==> src/rtl/alu_op_sequencer_pkg.sv <==
// Shared types and constants for the ALU op sequencer: state encoding, opcodes,
// error codes and instruction-register field positions.
package seq_pkg;

    localparam int unsigned NumRegs        = 16;
    localparam int unsigned RegW           = 4;
    localparam int unsigned OpcW           = 5;
    localparam int unsigned WaitMaxDefault = 15;

    // IR field positions: [31:27] opcode, [26:23] Ra, [22:19] Rb, [18:15] Rc
    localparam int unsigned OpcMsb = 31;
    localparam int unsigned OpcLsb = 27;
    localparam int unsigned RaLsb  = 23;
    localparam int unsigned RbLsb  = 19;
    localparam int unsigned RcLsb  = 15;

    typedef enum logic [3:0] {
        StIdle,
        StT0,
        StT1,
        StT2,
        StT3,
        StT4,
        StT5,
        StT6,
        StDone
    } state_e;

    localparam logic [OpcW-1:0] OpAdd = 5'b00011;
    localparam logic [OpcW-1:0] OpSub = 5'b00100;
    localparam logic [OpcW-1:0] OpAnd = 5'b00101;
    localparam logic [OpcW-1:0] OpOr  = 5'b00110;
    localparam logic [OpcW-1:0] OpShr = 5'b00111;
    localparam logic [OpcW-1:0] OpShl = 5'b01000;
    localparam logic [OpcW-1:0] OpRor = 5'b01001;
    localparam logic [OpcW-1:0] OpRol = 5'b01010;
    localparam logic [OpcW-1:0] OpMul = 5'b01111;
    localparam logic [OpcW-1:0] OpDiv = 5'b10000;
    localparam logic [OpcW-1:0] OpNeg = 5'b10001;
    localparam logic [OpcW-1:0] OpNot = 5'b10010;

    localparam logic [1:0] ErrOk      = 2'b00;
    localparam logic [1:0] ErrIllegal = 2'b01;
    localparam logic [1:0] ErrTimeout = 2'b10;

    function automatic logic [RegW-1:0] reg_field(input logic [31:0] word,
                                                  input int unsigned lsb);
        return word[lsb +: RegW];
    endfunction

endpackage

==> src/rtl/alu_op_sequencer_decode.sv <==
// Opcode classifier: legality, single-operand flag and HI/LO writeback flag.
// mul/div are only recognised when SEQ_HILO_EN is defined.
module seq_decode
    import seq_pkg::*;
(
    input  logic [OpcW-1:0] opcode,
    output logic            legal,
    output logic            one_operand,
    output logic            hilo
);

    always_comb begin
        legal       = 1'b0;
        one_operand = 1'b0;
        hilo        = 1'b0;
        case (opcode)
            OpAdd, OpSub, OpAnd, OpOr, OpShr, OpShl, OpRor, OpRol: begin
                legal = 1'b1;
            end
            OpNeg, OpNot: begin
                legal       = 1'b1;
                one_operand = 1'b1;
            end
`ifdef SEQ_HILO_EN
            OpMul, OpDiv: begin
                legal = 1'b1;
                hilo  = 1'b1;
            end
`endif
            default: ;
        endcase
    end

endmodule

==> src/rtl/alu_op_sequencer.sv <==
// Moore control-step sequencer: fetch one instruction, then run Ra <= Rb op Rc in T0..T5.
// Define SEQ_HILO_EN to add mul/div with LO written in T5 and HI in an extra T6.
module alu_op_sequencer
    import seq_pkg::*;
#(
    parameter int unsigned WaitMax = WaitMaxDefault
) (
    input  logic            clk,
    input  logic            Clear,
    input  logic            start,
    input  logic            mem_ack,
    input  logic [31:0]     ir,
    output logic            PCout,
    output logic            IncPC,
    output logic            MARin,
    output logic            Zin,
    output logic            Zlowout,
    output logic            Zhiout,
    output logic            PCin,
    output logic            Read,
    output logic            MDRin,
    output logic            MDRout,
    output logic            IRin,
    output logic            Yin,
    output logic            HIin,
    output logic            LOin,
    output logic            rout_en,
    output logic [3:0]      rout_sel,
    output logic            rin_en,
    output logic [3:0]      rin_sel,
    output logic [OpcW-1:0] alu_op,
    output logic            busy,
    output logic            done,
    output logic [1:0]      err
);

    localparam int unsigned CntW = (WaitMax > 1) ? $clog2(WaitMax + 1) : 1;

    state_e          state_q, state_d;
    logic [CntW-1:0] wait_cnt_q, wait_cnt_d;
    logic [1:0]      err_q, err_d;

    logic [OpcW-1:0] opcode;
    logic [RegW-1:0] field_ra, field_rb, field_rc;
    logic            op_legal, op_one_operand, op_hilo;
    logic            unused_ir;

    assign opcode    = ir[OpcMsb:OpcLsb];
    assign field_ra  = reg_field(ir, RaLsb);
    assign field_rb  = reg_field(ir, RbLsb);
    assign field_rc  = reg_field(ir, RcLsb);
    assign unused_ir = ^ir[RcLsb-1:0];

    seq_decode u_decode (
        .opcode      (opcode),
        .legal       (op_legal),
        .one_operand (op_one_operand),
        .hilo        (op_hilo)
    );

    always_ff @(posedge clk) begin
        if (Clear) begin
            state_q    <= StIdle;
            wait_cnt_q <= '0;
            err_q      <= ErrOk;
        end else begin
            state_q    <= state_d;
            wait_cnt_q <= wait_cnt_d;
            err_q      <= err_d;
        end
    end

    always_comb begin
        state_d    = state_q;
        wait_cnt_d = wait_cnt_q;
        err_d      = err_q;
        case (state_q)
            StIdle: begin
                if (start) begin
                    state_d = StT0;
                    err_d   = ErrOk;
                end
            end
            StT0: begin
                state_d    = StT1;
                wait_cnt_d = '0;
            end
            StT1: begin
                // mem_ack on the final allowed wait cycle still wins over the timeout
                if (mem_ack) begin
                    state_d    = StT2;
                    wait_cnt_d = '0;
                end else if (wait_cnt_q == CntW'(WaitMax - 1)) begin
                    state_d    = StIdle;
                    err_d      = ErrTimeout;
                    wait_cnt_d = '0;
                end else begin
                    wait_cnt_d = wait_cnt_q + CntW'(1);
                end
            end
            StT2: state_d = StT3;
            StT3: begin
                if (op_legal) begin
                    state_d = StT4;
                end else begin
                    state_d = StIdle;
                    err_d   = ErrIllegal;
                end
            end
            StT4: state_d = StT5;
            StT5: state_d = op_hilo ? StT6 : StDone;
            StT6: state_d = StDone;
            StDone: state_d = StIdle;
            default: state_d = StIdle;
        endcase
    end

    always_comb begin
        PCout    = 1'b0;
        IncPC    = 1'b0;
        MARin    = 1'b0;
        Zin      = 1'b0;
        Zlowout  = 1'b0;
        Zhiout   = 1'b0;
        PCin     = 1'b0;
        Read     = 1'b0;
        MDRin    = 1'b0;
        MDRout   = 1'b0;
        IRin     = 1'b0;
        Yin      = 1'b0;
        HIin     = 1'b0;
        LOin     = 1'b0;
        rout_en  = 1'b0;
        rout_sel = '0;
        rin_en   = 1'b0;
        rin_sel  = '0;
        alu_op   = '0;
        done     = 1'b0;
        busy     = (state_q != StIdle);
        case (state_q)
            StT0: begin
                PCout = 1'b1;
                MARin = 1'b1;
                IncPC = 1'b1;
                Zin   = 1'b1;
            end
            StT1: begin
                Zlowout = 1'b1;
                PCin    = 1'b1;
                Read    = 1'b1;
                MDRin   = 1'b1;
            end
            StT2: begin
                MDRout = 1'b1;
                IRin   = 1'b1;
            end
            StT3: begin
                if (op_legal) begin
                    rout_en  = 1'b1;
                    rout_sel = field_rb;
                    Yin      = 1'b1;
                end
            end
            StT4: begin
                rout_en  = 1'b1;
                rout_sel = op_one_operand ? field_rb : field_rc;
                alu_op   = opcode;
                Zin      = 1'b1;
            end
            StT5: begin
                Zlowout = 1'b1;
                if (op_hilo) begin
                    LOin = 1'b1;
                end else begin
                    rin_en  = 1'b1;
                    rin_sel = field_ra;
                end
            end
            StT6: begin
`ifdef SEQ_HILO_EN
                Zhiout = 1'b1;
                HIin   = 1'b1;
`endif
            end
            StDone: done = 1'b1;
            default: ;
        endcase
    end

    assign err = err_q;

endmodule

==> config.mk <==
export PLATFORM = ihp-sg13g2
export DESIGN_NAME = alu_op_sequencer
export DESIGN_NICKNAME = d
export VERILOG_FILES = /design/src/rtl/alu_op_sequencer_pkg.sv /design/src/rtl/alu_op_sequencer_decode.sv /design/src/rtl/alu_op_sequencer.sv
export SDC_FILE = /design/constraint.sdc
export NUM_CORES = 1
export LEC_CHECK = 0
export BUFFER_PORTS_ARGS = -buffer_cell sg13g2_buf_2
export CORE_MARGIN = 22
export CORE_UTILIZATION = 40
export DETAILED_ROUTE_END_ITERATION = 12
export PLACE_DENSITY = 0.75
export SLEW_MARGIN = 20
export SYNTH_ARGS = -nofsm -noshare
export SYNTH_HDL_FRONTEND = slang
export SYNTH_SLANG_ARGS = --single-unit
==> constraint.sdc <==
create_clock -name clk -period 2.5 [get_ports clk]
set_input_delay 0.375 -clock clk [delete_from_list [all_inputs] [get_ports clk]]
set_output_delay 0.375 -clock clk [all_outputs]
set_load 0.02 [all_outputs]
**Word level (Yosys, flattened, before mapping)**

Cells that the tools add are included.

- Bits in registers: 10
- Input port bits: 36
- Logic and storage cells: 69

- Equality and inequality tests: 24
- Reductions and logical operators: 11
- Muxes and demuxes: 30
- Add/sub/neg operators: 1

Operators by type and width:

| kind | count |
|---|---|
| 4-bit two-way mux | 8 |
| 4-bit case mux with 7 select lines | 1 |
| 5-bit by 3-bit == test with 1-bit output, second input constant | 4 |
| 4-bit by 3-bit == test with 1-bit output, second input constant | 4 |
| 4-bit case mux with 2 select lines | 2 |
| 5-bit by 4-bit == test with 1-bit output, second input constant | 3 |
| 1-bit two-way mux | 11 |
| 5-bit == test, second input constant | 2 |
| 10-bit OR reduction | 1 |
| 4-bit by 2-bit == test with 1-bit output, second input constant | 2 |
| 4-bit == test, second input constant | 2 |
| 2-bit two-way mux | 4 |
| 2-bit != test, second input constant | 4 |
| 2-bit OR reduction | 4 |
| 2-bit case mux with 3 select lines | 1 |
| 5-bit by 2-bit == test with 1-bit output, second input constant | 1 |
| 5-bit two-way mux | 1 |
| 5-bit AND reduction | 1 |
| 4-bit by 1-bit adder with 4-bit output, second input constant | 1 |
| 4-bit by 1-bit == test with 1-bit output, second input constant | 1 |
| 4-bit zero test | 1 |
| 4-bit nonzero test | 1 |
| 3-bit two-way mux | 1 |
| 3-bit != test, second input constant | 1 |
| 4 further kinds | 4 |

**Logic depth before layout (Yosys ltp)**

- Depth after elaboration: 5
- Depth in mapped cells: 6
- Gate-level depth less buffers: 5

**By module**

A second synthesis with hierarchy kept.

- Cell total of the unflattened synthesis: 145
- Area total of the unflattened synthesis: 1778.1 sq um

Modules (own cells, without submodules):

| module | times used | seq. area each (sq um) | cells an instance | area each (sq um) |
|---|---|---|---|---|
| alu_op_sequencer | 1 | 489.9 | 134 | 1654.7 |
| seq_decode | 1 | 0.0 | 11 | 123.4 |

**Least setup slack after synthesis**

OpenSTA, ideal clock, no wires.

- Path type: input-to-output
- Start point: in ir[27]
- End point: out rout_sel[0]
- Data required time: 2.125 ns
- Stages: 5
- Data arrival time: 1.031 ns
- Slack: 1.094 ns
- Path through: a21o_1 a22oi_1 nor3_1 nor3_1 o21ai_1

- Longest elaborated chain between the ends: 5
- Elaborated cells on any way between the ends: 17

Ends and longest elaborated chain:

| what | line | text |
|---|---|---|
| from (decl) | alu_op_sequencer.sv:12 | `input logic [31:0] ir,` |
| 5-bit by 2-bit == test with 1-bit output (tied with other cells) | alu_op_sequencer_decode.sv:16 | `case (opcode)` |
| 10-bit OR reduction (no line) / 2-bit OR reduction (equally long branches) | -- |  |
| 1-bit two-way mux | alu_op_sequencer_decode.sv:16 |  |
| 4-bit two-way mux, on equally long branches | alu_op_sequencer.sv:158, alu_op_sequencer.sv:166 |  |
| 4-bit case mux with 2 select lines (*) | alu_op_sequencer.sv:140 | `case (state_q)` |
| to (decl) | alu_op_sequencer.sv:28 | `output logic [3:0] rout_sel,` |

Mark *: on every way between the ends. The rest lies on a longest branch, timed or not.

**Worst setup path after layout**

- Start point: reg state_q[1]
- End point: out rout_sel[2]

- Longest elaborated chain between the ends: 2
- Elaborated cells on any way between the ends: 3

Ends and longest elaborated chain:

| what | line | text |
|---|---|---|
| from (decl) | alu_op_sequencer.sv:39 | `state_e state_q, state_d;` |
| from (signal assigned) | alu_op_sequencer.sv:63 | `state_q <= StIdle;` |
| from (signal assigned) | alu_op_sequencer.sv:67 | `state_q <= state_d;` |
| 4-bit by 3-bit == test with 1-bit output | alu_op_sequencer.sv:140 |  |
| 4-bit case mux with 2 select lines (*) | alu_op_sequencer.sv:140 |  |

Marks and branches as above.

==> out/summary.txt <==
DRT
---------------------------------------------------------------------------------
Avg Vias per Cell                                                            5.18
Length of the first detailed-routing pass in iterations                         4
Final WL                                                                  4270 um
Per-cell routed wire length                                               23.0 um
Number of remaining DRC errors                                                  0
Number of nets still failing antenna checks after routing                       0
Number of vias after detailed routing                                         963
Initial DRC Count                                                              63

CRITICAL PATH
---------------------------------------------------------------------------------
Required @ worst endpoint                                                 2.12 ns
Sequence of cells on the critical path                               nand2b_1, nor2_2, nor2b_1, nand2_1, o21ai_1, buf_2
Arrival @ worst endpoint                                                  1.28 ns
Maximum net fanout on the critical path                                         8
Max incr delay on CP                                                      0.26 ns
Worst R2R Start                                                      state_q[1]$_SDFFE_PP0P_
WS Path Type                                                              reg2out
Worst setup path startpoint                                          state_q[1]$_SDFFE_PP0P_
Critical Path Sink Type                                                output pin
Highest-delay cell along the critical path                           sg13g2_dfrbpq_1
Kind of start point of the critical path                                 register

SYNTHESIS
---------------------------------------------------------------------------------
Most common flop cell mapped by yosys                                sg13g2_dfrbpq_1
Yosys warning total                                                             1
Synth area leader                                                    sg13g2_dfrbpq_1
Sequential share of the synthesized area                                    0.309
Largest family of logic cells by synthesized area                    simple AND/OR/NAND/NOR gates
Area share of xor/xnor cells in the synthesized design                     0.0183
Fraction of post-synthesis cell area in the top cell type by area           0.309
Total of flip-flops plus latches after synthesis                               10
Summed instance area of the synthesized netlist                       0.00158 mm2
Complex-gate fraction of the synthesized area                               0.156
Most frequent cell after synthesis                                   sg13g2_inv_1
Number of distinct library cells after synthesis                               30
Simple-gate area share of the yosys netlist                                 0.378
Mux share of post-synthesis cell area                                           0
Average footprint of a synthesized cell                                  12.2 um2
Cells taking the most area after synthesis                           sg13g2_dfrbpq_1 (31%), sg13g2_inv_1 (5.8%), sg13g2_and2_1 (5.7%)
Leading post-synthesis cells by instance count                       sg13g2_inv_1 (17), sg13g2_nand2_1 (11), sg13g2_nor2_1 (11), sg13g2_and2_1 (10), sg13g2_dfrbpq_1 (10)
Cell count after synthesis                                                    130

GLOBAL ROUTE
---------------------------------------------------------------------------------
Remaining global-route overflow                                                 0
GRT Total Usage                                                            0.0515
First-pass GRT wire length                                                6270 um
Maximum number of pins on one net before global-route repair                    9
Via count of the first global-routing pass                                    984
Antenna violations before repair                                                0

PLACEMENT
---------------------------------------------------------------------------------
Dpl ws                                                                   0.873 ns
HPWL after detailed placement                                             3780 um
Final GP Congestion                                                         0.525
Number of buffers added on ports                                               50

STA
---------------------------------------------------------------------------------
Total negative setup slack                                                   0 ns
Share of the cycle needed by the critical path after routing                0.661
Highest Clock Rate                                                        605 MHz
Post-Route Skew                                                        0.00264 ns
Relative max-transition margin                                              0.882
Setup Viol. Count Final                                                         0
Worst-case setup margin in the final layout                              0.848 ns
Count of endpoints failing hold in the final timing report                      0
Slew at the pin with the worst max-slew slack                            0.296 ns
Number of max-fanout violations in the final report                             0
Min cycle time layout                                                     1.65 ns
RSZ-0062 raised after global routing                                        false
Max-slew violations                                                             0

DIE
---------------------------------------------------------------------------------
Initial Util                                                                0.420
Die ar.                                                                0.0114 mm2
Vertical die dimension                                                     107 um
Placement Rows                                                                 16
Number of top-level pins                                                       69
Placeable Area                                                        0.00377 mm2
Horizontal die dimension                                                   107 um
Tapcell count                                                                   0

CLOCK NETWORK
---------------------------------------------------------------------------------
Number of buffers added to fix hold violations after cts                        0
Clock tree from TritonCTS                                                   built
Number of setup buffers added after CTS                                         0
Total number of H-tree levels                                                   1
Clock transition at the registers of the reported paths                   0.06 ns
Number of buffers on the longest clock path                                     2
Root Driver                                                          sg13g2_buf_2
CTS sink count                                                                 10
Clock latency of the later-clocked register in the worst-skew pair        0.16 ns
TritonCTS Buffers                                                               3
CTS resizes                                                                     0

WORST HOLD PATH
---------------------------------------------------------------------------------
Min-Delay Startpoint                                                 err[0]$_SDFFE_PP0P_
Worst min-delay path category                                             reg2reg

PWR
---------------------------------------------------------------------------------
Sw Ratio                                                                    0.263
Internal Pwr Total                                                         291 uW
P_leak                                                                     111 nW
Sequential power share                                                      0.586
Worst vdd rail ir drop                                                    1450 uV
Power density cells                                                    192 mW/mm2
Switching Power                                                            104 uW
Share of total power in the clock network                                   0.144
Combinational power share                                                   0.270

FINAL LAYOUT
---------------------------------------------------------------------------------
Total inserted antenna cells                                                    0
Fraction of layout instances using a drive strength above 1                 0.312
Area overhead of the layout relative to synthesis                           29.7%
Final net count                                                               224

OUTCOME
---------------------------------------------------------------------------------
Run status                                                           finished clean

JOB
---------------------------------------------------------------------------------
Max Cap Viol                                                                    0

## worst max-delay path, delay by kind of cell, from the launching register on
kind	cells	cell delay [ns]
flip-flops	1	0.26
buffers and inverters	1	0.13
AND/OR/NAND/NOR	4	0.67
AO/OA/AOI/OAI	1	0.05
## through the flow
step	hold slack (ns)	total power, mW	instance area (um2)	std cells	utilization
2_1_floorplan	0.293	0.306	1660	141	-
3_3_place_gp	0.305	0.337	2030	183	0.537
3_5_place_dp	0.316	0.341	2030	183	0.537
4_1_cts	0.334	0.396	2050	186	0.544
5_1_grt	0.355	0.413	2050	186	0.544
6_report	0.328	0.395	2050	186	0.544
## registers in the layout, indices dropped and copies added, names as in the netlist
name	cells
wait_cnt_q	4
state_q	4
err	2
## layout by cell type, fill, tap and decap left out
cell type        instances
sg13g2_a21o_1            3
sg13g2_a21oi_1           8
sg13g2_a221oi_1          3
sg13g2_a22oi_1           1
sg13g2_and2_1           10
sg13g2_and3_1            1
sg13g2_buf_1             3
sg13g2_buf_2            53
sg13g2_dfrbpq_1         10
sg13g2_inv_1            17
sg13g2_nand2_1          11
sg13g2_nand2_2           1
sg13g2_nand2b_1          4
sg13g2_nand2b_2          1
sg13g2_nand3_1           2
sg13g2_nand4_1           2
sg13g2_nor2_1           11
sg13g2_nor2_2            1
sg13g2_nor2b_1           2
sg13g2_nor3_1            8
sg13g2_nor3_2            1
sg13g2_nor4_1            5
sg13g2_nor4_2            1
sg13g2_o21ai_1           9
sg13g2_or3_1             2
sg13g2_or4_1             1
sg13g2_tiehi            10
sg13g2_tielo             3
sg13g2_xnor2_1           1
sg13g2_xor2_1            1
## logic make-up (layout without fill, tap and decap cells)
| family | Yosys count | in the layout |
|---|---|---|
| flops | 10 | 10 |
| compound gates | 24 | 24 |
| simple gates | 64 | 64 |
| buf+inv | 28 | 73 |
| other cells | 2 | 13 |
| xor+xnor | 2 | 2 |
## metal layers
layer   up-vias  wire [um]  track usage
Metal5        -          0            0
Metal4        0          5            0
Metal3        4       1530       0.0682
Metal2      426       2730        0.149
Metal1      533          -            -
## worst paths after layout
path / cells after the start / to / slack [ns]
max: 6 / rout_sel[2] / 0.85
min: 2 / err[0]$_SDFFE_PP0P_ / 0.33
max reg2reg: 5 / wait_cnt_q[3]$_SDFFE_PP0P_ / 1.30
min reg2reg: 2 / err[0]$_SDFFE_PP0P_ / 0.33
## power by group through the flow
stage	clock network, mW	registers (mW)	logic, mW
3_5_place_dp	0	0.235	0.106
5_1_grt	0.0652	0.231	0.116
4_1_cts	0.0592	0.231	0.106
3_3_place_gp	0	0.234	0.103
6_report	0.0568	0.231	0.107
2_1_floorplan	0	0.235	0.0703
## final cells by class
class	instances	area [um2]
Fill cell	253	1720
Tie cell	13	94.3
Clock buffer	3	27.2
Timing Repair Buffer	53	475
Sequential cell	10	490
Multi-Input combinational cell	90	875
Inverter	17	92.5
Note: power is estimated with default switching activity, not from simulation.
